## src/rtl/seq_shifter_lr.sv

```systemverilog
// ---------------------------------------------------------------------------
// seq_shifter_lr
//
// Multi-cycle bidirectional logical shifter with valid/ready handshakes.
// A request is accepted in IDLE. The word then moves one bit position per
// clock in SHIFT. The result is presented in DONE until the consumer takes it.
// The result is the same as a combinational left/right barrel shifter, but it
// takes shift_amt cycles instead of a wide mux tree.
//
// Optional build feature (macro SEQ_SHIFTER_ROTATE_EN):
//   Adds input `rot`. rot is latched at accept. When rot=1, every step is a
//   rotate instead of a zero-filling shift. Latency and handshake are unchanged.
//
// Ports:
//   clk        in   rising-edge clock
//   rst_n      in   asynchronous active-low reset
//   in_valid   in   request valid
//   in_ready   out  block idle and able to accept (forced low in reset)
//   din        in   operand, WIDTH bits
//   dir        in   0 = shift left, 1 = shift right
//   shift_amt  in   number of positions, AMT_W bits
//   out_valid  out  result valid (state DONE)
//   out_ready  in   consumer accepts result
//   dout       out  result register (intermediate values visible while busy)
//   busy       out  state is not IDLE
//   rot        in   (SEQ_SHIFTER_ROTATE_EN only) rotate instead of shift
// ---------------------------------------------------------------------------
module seq_shifter_lr #(
    parameter int WIDTH = 4,
    parameter int AMT_W = 2
) (
    input  logic             clk,
    input  logic             rst_n,
    input  logic             in_valid,
    output logic             in_ready,
    input  logic [WIDTH-1:0] din,
    input  logic             dir,
    input  logic [AMT_W-1:0] shift_amt,
    output logic             out_valid,
    input  logic             out_ready,
    output logic [WIDTH-1:0] dout,
    output logic             busy
`ifdef SEQ_SHIFTER_ROTATE_EN
    ,
    input  logic             rot
`endif
);

    typedef enum logic [1:0] {
        ST_IDLE  = 2'd0,
        ST_SHIFT = 2'd1,
        ST_DONE  = 2'd2
    } state_e;

    localparam logic [AMT_W-1:0] AMT_ONE = AMT_W'(1);

    state_e             state_q, state_d;
    logic [WIDTH-1:0]   dout_q, dout_d;
    logic [AMT_W-1:0]   count_q, count_d;
    logic               dir_q, dir_d;
    logic               rot_q, rot_d;
    logic               out_valid_q;
    logic               busy_q;
    logic               idle_q;
    logic               rot_in_s;

`ifdef SEQ_SHIFTER_ROTATE_EN
    assign rot_in_s = rot;
`else
    // Without the rotate feature every step zero-fills.
    assign rot_in_s = 1'b0;
`endif

    // One-position step. In rotate mode, the bit leaving one end re-enters the other end.
    function automatic logic [WIDTH-1:0] shift_step(
        input logic [WIDTH-1:0] data,
        input logic             right,
        input logic             rotate
    );
        logic fill_s;
        if (right) begin
            fill_s = rotate ? data[0] : 1'b0;
            return {fill_s, data[WIDTH-1:1]};
        end else begin
            fill_s = rotate ? data[WIDTH-1] : 1'b0;
            return {data[WIDTH-2:0], fill_s};
        end
    endfunction

    // Next-state, datapath and counter update.
    always_comb begin
        state_d = state_q;
        dout_d  = dout_q;
        count_d = count_q;
        dir_d   = dir_q;
        rot_d   = rot_q;
        case (state_q)
            ST_IDLE: begin
                // in_ready is 1 in IDLE whenever edges take effect, so in_valid alone means accept.
                if (in_valid) begin
                    dout_d  = din;
                    count_d = shift_amt;
                    dir_d   = dir;
                    rot_d   = rot_in_s;
                    if (shift_amt == '0) begin
                        state_d = ST_DONE;
                    end else begin
                        state_d = ST_SHIFT;
                    end
                end else begin
                    state_d = ST_IDLE;
                end
            end
            ST_SHIFT: begin
                dout_d  = shift_step(dout_q, dir_q, rot_q);
                count_d = count_q - AMT_ONE;
                // The last step completes on the edge where the count is 1.
                if (count_q == AMT_ONE) begin
                    state_d = ST_DONE;
                end else begin
                    state_d = ST_SHIFT;
                end
            end
            ST_DONE: begin
                if (out_ready) begin
                    state_d = ST_IDLE;
                end else begin
                    state_d = ST_DONE;
                end
            end
            default: begin
                state_d = ST_IDLE;
            end
        endcase
    end

    // State, datapath and registered status flags.
    // The flags are decoded from state_d so that they change together with the state.
    always_ff @(posedge clk or negedge rst_n) begin
        if (!rst_n) begin
            state_q     <= ST_IDLE;
            dout_q      <= '0;
            count_q     <= '0;
            dir_q       <= 1'b0;
            rot_q       <= 1'b0;
            out_valid_q <= 1'b0;
            busy_q      <= 1'b0;
            idle_q      <= 1'b1;
        end else begin
            state_q     <= state_d;
            dout_q      <= dout_d;
            count_q     <= count_d;
            dir_q       <= dir_d;
            rot_q       <= rot_d;
            out_valid_q <= (state_d == ST_DONE);
            busy_q      <= (state_d != ST_IDLE);
            idle_q      <= (state_d == ST_IDLE);
        end
    end

    // in_ready must drop as soon as reset asserts, so it is gated by rst_n.
    assign in_ready  = idle_q & rst_n;
    assign out_valid = out_valid_q;
    assign busy      = busy_q;
    assign dout      = dout_q;

endmodule

```

## config.mk

```make
export PLATFORM = ihp-sg13g2
export DESIGN_NAME = seq_shifter_lr
export DESIGN_NICKNAME = d
export VERILOG_FILES = /design/src/rtl/seq_shifter_lr.sv
export SDC_FILE = /design/constraint.sdc
export NUM_CORES = 1
export LEC_CHECK = 0
export BUFFER_PORTS_ARGS = -buffer_cell sg13g2_buf_1
export CAP_MARGIN = 10
export CORE_AREA = 25 25 88 91
export CTS_BUF_LIST = sg13g2_buf_16
export CTS_CLUSTER_SIZE = 6
export DETAILED_ROUTE_END_ITERATION = 8
export DIE_AREA = 0 0 113 116
export PLACE_DENSITY = 0.57
export SLEW_MARGIN = 10
export SYNTH_ARGS = -nofsm -noshare
export SYNTH_HDL_FRONTEND = slang
export SYNTH_SLANG_ARGS = --single-unit
export TNS_END_PERCENT = 100
```

## constraint.sdc

```tcl
create_clock -name clk -period 1.4 [get_ports clk]
set_input_delay 0.21 -clock clk [delete_from_list [all_inputs] [get_ports clk]]
set_output_delay 0.21 -clock clk [all_outputs]
set_load 0.005 [all_outputs]
```

## ihp-sg13g2_excerpts/config.mk

```make
# Excerpt of ihp-sg13g2/config.mk
# The design's config.mk overrides what is set with ?=.
export DONT_USE_CELLS += \
sg13g2_lgcp_1 \
sg13g2_sighold \
sg13g2_slgcp_1 \
sg13g2_dfrbp_2
export MIN_ROUTING_LAYER    ?= Metal2
export MAX_ROUTING_LAYER    ?= Metal5
```

## ihp-sg13g2_excerpts/tech.lef

```lef
# Excerpt of ihp-sg13g2/lef/sg13g2_tech.lef
LAYER Metal1
  TYPE ROUTING ;
  DIRECTION HORIZONTAL ;
  PITCH 0.42 ;
  WIDTH 0.16 ;
END Metal1
LAYER Metal2
  TYPE ROUTING ;
  DIRECTION VERTICAL ;
  PITCH 0.48 ;
  WIDTH 0.20 ;
END Metal2
LAYER Metal3
  TYPE ROUTING ;
  DIRECTION HORIZONTAL ;
  PITCH 0.42 ;
  WIDTH 0.20 ;
END Metal3
LAYER Metal4
  TYPE ROUTING ;
  DIRECTION VERTICAL ;
  PITCH 0.48 ;
  WIDTH 0.20 ;
END Metal4
LAYER Metal5
  TYPE ROUTING ;
  DIRECTION HORIZONTAL ;
  PITCH 0.42 ;
  WIDTH 0.20 ;
END Metal5
# Excerpt of ihp-sg13g2/lef/sg13g2_stdcell.lef
SITE CoreSite
  CLASS CORE ;
  SIZE 0.48 BY 3.78 ;
END CoreSite
```

## ihp-sg13g2_excerpts/setRC.tcl

```tcl
# Excerpt of ihp-sg13g2/setRC.tcl
# Resistance in kohm and capacitance in pF, per um of wire. Final timing uses extracted values instead.
set_layer_rc -layer Metal2 -resistance 2.53519E-03 -capacitance 1.69121E-04
set_layer_rc -layer Metal3 -resistance 1.54329E-03 -capacitance 1.82832E-04
set_layer_rc -layer Metal4 -resistance 6.31424E-04 -capacitance 1.66454E-04
set_layer_rc -layer Metal5 -resistance 6.84051E-04 -capacitance 8.57431E-05
set_wire_rc -signal -resistance 2.07259E-03 -capacitance 1.73072E-04
set_wire_rc -clock -resistance 2.48603E-03 -capacitance 1.44812E-04
```

## ihp-sg13g2_excerpts/cells.lib

```liberty
/* An excerpt, not the whole library; the values are those that the flow read. It holds, for a
   selection of cell families, the type with the most total area after synthesis. It also covers
   part of the worst setup path after synthesis. Some of that path's arcs have their delay table, in
   full. The other tables are samples, cut to their first index points. Everything else is left out.
   */
/* ihp-sg13g2/lib/sg13g2_stdcell_typ_1p20V_25C.lib */
library (sg13g2_stdcell_typ_1p20V_25C) {
  delay_model : table_lookup;
  capacitive_load_unit (1,pf);
  leakage_power_unit : "1pW";
  time_unit : "1ns";
  voltage_unit : "1V";
  nom_temperature : 25;
  nom_voltage : 1.2;
  operating_conditions (sg13g2_stdcell_typ_1p20V_25C) {
    process : 1;
    temperature : 25;
    voltage : 1.2;
  }
  power_lut_template (POWER_7x7ds1) {
    variable_1 : input_transition_time;
    variable_2 : total_output_net_capacitance;
  }
  lu_table_template (TIMING_DELAY_7x7ds1) {
    variable_1 : input_net_transition;
    variable_2 : total_output_net_capacitance;
  }
  power_lut_template (passive_POWER_7x1ds1) {
    variable_1 : input_transition_time;
  }
  cell (sg13g2_a21oi_1) {
    area : 9.072;
    cell_leakage_power : 114.477;
    pin (Y) {
      direction : "output";
      function : "!((A1*A2)+B1)";
      internal_power () {
        related_pin : "B1";
        rise_power (POWER_7x7ds1) {
          index_1 ("0.0186, 0.0966");
          index_2 ("0.001, 0.0234, 0.039");
          values ( \
            "0.00220478, 0.00264468, 0.0026041", \
            "0.00214634, 0.00240001, 0.00244723" \
          );
        }
      }
    }
    pin (A1) {
      direction : "input";
      capacitance : 0.00301392;
    }
    pin (A2) {
      direction : "input";
      capacitance : 0.00304949;
    }
    pin (B1) {
      direction : "input";
      capacitance : 0.00287829;
    }
  }
  cell (sg13g2_buf_16) {
    area : 45.36;
    cell_leakage_power : 1385.39;
    pin (X) {
      direction : "output";
      function : "A";
      timing () {
        related_pin : "A";
        timing_sense : positive_unate;
        timing_type : combinational;
        cell_rise (TIMING_DELAY_7x7ds1) {
          index_1 ("0.0186, 0.0966, 0.174, 0.3294, 0.6408, 1.263, 2.5074");
          index_2 ("0.001, 0.3744, 0.624, 1.0368, 1.728, 2.88, 4.8");
          values ( \
            "0.0559696, 0.129942, 0.174003, 0.246122, 0.366899, 0.567565, 0.901839", \
            "0.09361, 0.168776, 0.212744, 0.284899, 0.405533, 0.606663, 0.940961", \
            "0.118026, 0.195208, 0.238981, 0.311206, 0.431669, 0.632459, 0.966917", \
            "0.153532, 0.234971, 0.278392, 0.350112, 0.470125, 0.670778, 1.00496", \
            "0.20233, 0.294003, 0.336776, 0.408536, 0.527923, 0.72739, 1.06152", \
            "0.267844, 0.375442, 0.419163, 0.490642, 0.60992, 0.808407, 1.14129", \
            "0.357741, 0.487835, 0.534002, 0.609052, 0.728364, 0.926306, 1.25873" \
          );
        }
      }
    }
    pin (A) {
      direction : "input";
      capacitance : 0.0170499;
    }
  }
  cell (sg13g2_dfrbpq_1) {
    area : 48.9888;
    cell_leakage_power : 510.516;
    pin (Q) {
      direction : "output";
      function : "IQ";
      timing () {
        related_pin : "CLK";
        timing_sense : non_unate;
        timing_type : rising_edge;
        cell_rise (TIMING_DELAY_7x7ds1) {
          index_1 ("0.0186, 0.0966, 0.174, 0.3294, 0.6408, 1.263, 2.5074");
          index_2 ("0.001, 0.0234, 0.039, 0.0648, 0.108, 0.18, 0.3");
          values ( \
            "0.156312, 0.221556, 0.264872, 0.336742, 0.456284, 0.655461, 0.98727", \
            "0.193883, 0.259702, 0.303134, 0.374646, 0.494267, 0.693571, 1.02603", \
            "0.219552, 0.28525, 0.328671, 0.400172, 0.519756, 0.718981, 1.05283", \
            "0.258003, 0.323679, 0.367198, 0.438686, 0.558207, 0.75734, 1.0894", \
            "0.313349, 0.378983, 0.422406, 0.494019, 0.613563, 0.812697, 1.14462", \
            "0.389671, 0.455303, 0.498808, 0.570266, 0.689911, 0.889149, 1.22102", \
            "0.492522, 0.55849, 0.601935, 0.673454, 0.793027, 0.992345, 1.32417" \
          );
        }
      }
    }
    pin (CLK) {
      direction : "input";
      capacitance : 0.00276968;
      internal_power () {
        rise_power (passive_POWER_7x1ds1) {
          index_1 ("0.0186, 0.0966, 0.174");
          values ( \
            "0.0110468, 0.0106605, 0.0106869" \
          );
        }
      }
    }
    pin (D) {
      direction : "input";
      capacitance : 0.00141962;
    }
    pin (RESET_B) {
      direction : "input";
      capacitance : 0.00508666;
    }
    ff (IQ,IQN) {
      clear : "RESET_B'";
      clocked_on : "CLK";
      next_state : "D";
    }
  }
  cell (sg13g2_o21ai_1) {
    area : 9.072;
    cell_leakage_power : 126.64;
    pin (Y) {
      direction : "output";
      function : "!((A1+A2)*B1)";
    }
    pin (A1) {
      direction : "input";
      capacitance : 0.00337155;
    }
    pin (A2) {
      direction : "input";
      capacitance : 0.0033406;
    }
    pin (B1) {
      direction : "input";
      capacitance : 0.00320963;
    }
  }
}
```

Use of the excerpt's cells after synthesis --
Instances and area:
- dfrbpq_1 | number 11, area 538.9 µm²
- a21oi_1 | number 7, area 63.5 µm²
- o21ai_1 | number 7, area 63.5 µm²
- buf_16 | number 1, area 45.4 µm²
- other types (17) | number 37, area 380.9 µm²
- total | number 63, area 1092.1 µm²

Worst setup path after synthesis, arc by arc --
No wires, ideal clock.
Launch: kind register to register, clock arrival at the launching flip-flop 0.0000 ns
Arc by arc:
- dfrbpq_1 | pins CLK -> Q, transitions rise -> rise, input transition 0.0000 ns, fanout 2, output load 0.0196 pF, arc delay 0.2014 ns, arrival at the output 0.2014 ns
- buf_16 | pins A -> X, transitions rise -> rise, input transition 0.0886 ns, fanout 10, output load 0.0323 pF, arc delay 0.0960 ns, arrival at the output 0.2975 ns
- or2_2 | pins B -> X, transitions rise -> rise, input transition 0.0252 ns, fanout 3, output load 0.0122 pF, arc delay 0.0834 ns, arrival at the output 0.3808 ns
- nand2_2 | pins B -> Y, transitions rise -> fall, input transition 0.0383 ns, fanout 2, output load 0.0059 pF, arc delay 0.0506 ns, arrival at the output 0.4314 ns
- a221oi_1 | pins A2 -> Y, transitions fall -> rise, input transition 0.0317 ns, fanout 1, output load 0.0014 pF, arc delay 0.1274 ns, arrival at the output 0.5588 ns
End of the path: data arrival time 0.5588 ns, data required time 1.2618 ns, slack 0.7030 ns

==> tab_implementation.tex <==
\begin{tabular}{lr}
\hline
Metric & Value \\
\hline
\multicolumn{2}{l}{\textbf{Global route}} \\
Number of antenna violations at the first check in global routing & 0 \\
GR Overflow Total & 0 \\
Wire length of the first global-routing pass & 3330 microns \\
Overall global routing resource usage & 2.49\% \\
Vias in the first global route & 500 \\
Largest net degree at the start of global routing & 9 \\
\multicolumn{2}{l}{\textbf{Floorplanning}} \\
Placement row count & 17 \\
Die Y & 116 microns \\
Floorplan core area & 4010 sq um \\
Overall die area & 13100 sq um \\
Initial Utilization & 27.2\% \\
Die X & 113 microns \\
Well-Tap Cells & 0 \\
I/O pins & 18 \\
\multicolumn{2}{l}{\textbf{Timing}} \\
Setup repair after global routing missed its margin & false \\
Number of max-fanout violations in the final report & 0 \\
Top achievable clock speed & 1140 MHz \\
Relative slew slack & 92.1\% \\
Final cycle utilization of the critical path & 62.4\% \\
Worst setup skew after layout & 1.18 ps \\
Slew at the pin closest to its max-slew limit & 198 ps \\
Min Clock Period, post-route & 874 ps \\
Hold Fails Final Rpt & 0 \\
Final count of pins violating max slew & 0 \\
Number of setup violations in the final report & 0 \\
Final worst slack & 526 ps \\
Worst hold margin & 279 ps \\
Setup\_tns & 0 ps \\
\multicolumn{2}{l}{\textbf{CTS}} \\
Clock Tree Buf Depth & 2 \\
Clock transition at path regs & 20 ps \\
Post-cts resize count & 0 \\
Number of levels the H-tree was split into & 1 \\
Clk Latency, worst-skew pair & 120 ps \\
Clock tree from TritonCTS & done \\
Clk sinks & 11 \\
Total CTS buffers & 3 \\
Number of hold buffers added after CTS & 0 \\
Clock root buffer & sg13g2\_buf\_16 \\
Number of post-CTS setup repair buffers & 0 \\
\multicolumn{2}{l}{\textbf{Pwr}} \\
Comb pwr share & 25.2\% \\
Clock group share of total power & 27.1\% \\
Net switching share of the total power & 25.4\% \\
Worst ir drop on vdd & 4.58 mV \\
Pwr Density & 1160 nW/um\^{}2 \\
P\_leak & 0.176 uW \\
Reported net switching power & 386 uW \\
Relative contribution of sequential cells to total power & 47.7\% \\
Internal power consumption & 1130 uW \\
\multicolumn{2}{l}{\textbf{Placement}} \\
Count of input and output buffers & 17 \\
Half-perimeter wire length after detailed placement & 1780 microns \\
RePlAce Congestion & 0.481 \\
Minimum setup slack after placement & 536 ps \\
\multicolumn{2}{l}{\textbf{Synthesis}} \\
Avg Synthesized Cell Area & 17.3 sq um \\
Gate count after technology mapping & 63 \\
Area share of and/or/nand/nor cells after synthesis & 17.1\% \\
Sequential cell area fraction in the yosys report & 49.3\% \\
Fraction of synthesized cell area in xor and xnor cells & 0\% \\
Combinational family with the most area after synthesis & compound AO/OA/AOI/OAI gates \\
Top area cells in the synthesized netlist & sg13g2\_dfrbpq\_1, sg13g2\_a21oi\_1, sg13g2\_o21ai\_1, sg13g2\_a221oi\_1, sg13g2\_buf\_16 \\
Synthesized-area fraction occupied by ao, oa, aoi and oai cells & 20.9\% \\
Largest area contributor in the synthesized netlist & sg13g2\_dfrbpq\_1 \\
Yosys warning total & 1 \\
Number of distinct library cells after synthesis & 21 \\
Synthesized net count & 74 \\
Area share of the largest cell type after synthesis & 49.3\% \\
Share of synthesized area spent on multiplexers & 1.66\% \\
Syn Std Cell Area & 1090 sq um \\
Number of synthesized register bits & 11 \\
\multicolumn{2}{l}{\textbf{Routing}} \\
Detail Route Metal3 WL & 968 microns \\
Average via count per standard cell & 6.01 \\
Routed length per placed instance & 25.5 microns \\
Overall routed net length & 2170 microns \\
Number of detailed-routing iterations run before antenna repair & 4 \\
Total DRC errors in the routed layout & 0 \\
Initial DRC count & 18 \\
Total Metal4 wirelength after detailed routing & 10 microns \\
Metal2 Routed Length & 1190 microns \\
Remaining number of nets flagged by the antenna check after routing & 0 \\
Via Count & 511 \\
\multicolumn{2}{l}{\textbf{Setup path}} \\
CP max FO & 8 \\
Buffering stage count on the worst path with inverters included & 1 \\
Critical path data arrival time & 880 ps \\
Slowest library cell on the worst path & sg13g2\_dfrbpq\_1 \\
List of cells traversed by the critical path & buf\_1 > nand2b\_1 > nor2\_1 > mux2\_1 \\
Required time of the critical path & 1400 ps \\
CP endpoint kind & register \\
Crit Path Class & register to register \\
Delay-heaviest family, CP & simple AND/OR/NAND/NOR gates \\
Peak per-stage delay on the critical path & 190 ps \\
Critical path launch point type & register \\
\multicolumn{2}{l}{\textbf{Cells and area}} \\
Area added between synthesis and finish & 20.1\% \\
Ant diodes & 0 \\
Leading cell type in the layout, fill and taps excluded & sg13g2\_buf\_1 \\
Most used cells in the layout excluding fill and tap cells & sg13g2\_buf\_1, sg13g2\_dfrbpq\_1, sg13g2\_o21ai\_1, sg13g2\_inv\_1, sg13g2\_a21oi\_1 \\
Filler Cell Count & 267 \\
Share of post-route cells with drive strength above 1 & 9.41\% \\
Net total in the final layout & 97 \\
\multicolumn{2}{l}{\textbf{Flow run}} \\
Maximum Capacitance Violations & 0 \\
\multicolumn{2}{l}{\textbf{Hold path}} \\
Min-delay worst type & primary input to register \\
\multicolumn{2}{l}{\textbf{Status}} \\
Status & completed \\
\hline
\end{tabular}
## worst register-to-register path: stages, from the launching register on
cell and delay (ps):
sg13g2_dfrbpq_1 190, sg13g2_buf_1 140, sg13g2_nand2b_1 160, sg13g2_nor2_1 90, sg13g2_mux2_1 170
## power by group through the flow
stage	clock [uW]	combinational (uW)	sequential [uW]
6_report	412	383	724
5_1_grt	428	437	743
4_1_cts	415	392	726
3_5_place_dp	0	390	728
3_3_place_gp	0	388	723
2_1_floorplan	0	345	711
## sequential cells by signal, summed over array words and instances (netlist names)
register,count
dir_q,1
state_q,1
count_q,2
busy,1
dout,4
idle_q,1
out_valid,1
## metal layers
| metal | vias to the layer above | share of wire [%] | GRT usage (%) |
|---|---|---|---|
| Metal5 | - | 0 | 0 |
| Metal4 | 0 | 0.46 | 0 |
| Metal3 | 3 | 45 | 4.14 |
| Metal2 | 228 | 55 | 5.98 |
| Metal1 | 280 | - | - |
## metrics by stage
stage	utilization [%]	instance area (sq um)	total power (uW)	instances
6_report	32.7	1310	1520	85
5_1_grt	32.7	1310	1610	85
4_1_cts	32.7	1310	1530	85
3_5_place_dp	29.2	1170	1120	81
3_3_place_gp	29.2	1170	1110	81
2_1_floorplan	-	1090	1060	63
## cells by family (layout without fill, tap and decap cells)
logic type,Yosys count,after routing
AOI/OAI and AO/OA,22,22
and+or+nand+nor,20,20
DFF,11,11
buffers and inverters,9,31
muxes,1,1
## cells in the mapped netlist
cell type	count
sg13g2_dfrbpq_1	11
sg13g2_nand3_1	1
sg13g2_or2_2	1
sg13g2_o21ai_1	7
sg13g2_a22oi_1	4
sg13g2_nand2_2	1
sg13g2_nor3_1	2
sg13g2_nor2_1	4
sg13g2_inv_1	6
sg13g2_a21oi_1	7
sg13g2_nor2b_1	5
sg13g2_nand3b_1	2
sg13g2_a221oi_1	4
sg13g2_nand2_1	1
sg13g2_mux2_1	1
sg13g2_buf_16	1
sg13g2_nor2b_2	1
sg13g2_inv_8	1
sg13g2_and2_1	1
sg13g2_buf_8	1
sg13g2_nand2b_1	1
## worst paths after layout
path / start / end / slack [ps] / cells after the start
max in group asynchronous: rst_n / dout[1] / 740 / 2
setup reg to reg: state_q[0] / dir_q / 530 / 4
hold reg to reg: count_q[1] / count_q[1] / 300 / 2
hold / removal: dir / dir_q / 280 / 2
setup / recovery: state_q[0] / dir_q / 530 / 4
min in group asynchronous: rst_n / state_q[0] / 390 / 1
## cell type report
class | instances | area [sq um] | share of cell area, %
Clock inverter | 1 | 5.44 | 0.415
Inverter | 7 | 50.8 | 3.87
Sequential cell | 11 | 539 | 41.1
Clock buffer | 3 | 136 | 10.4
Multi-Input combinational cell | 43 | 434 | 33.1
Timing Repair Buffer | 20 | 147 | 11.2
(Power assumes the default switching activity.)
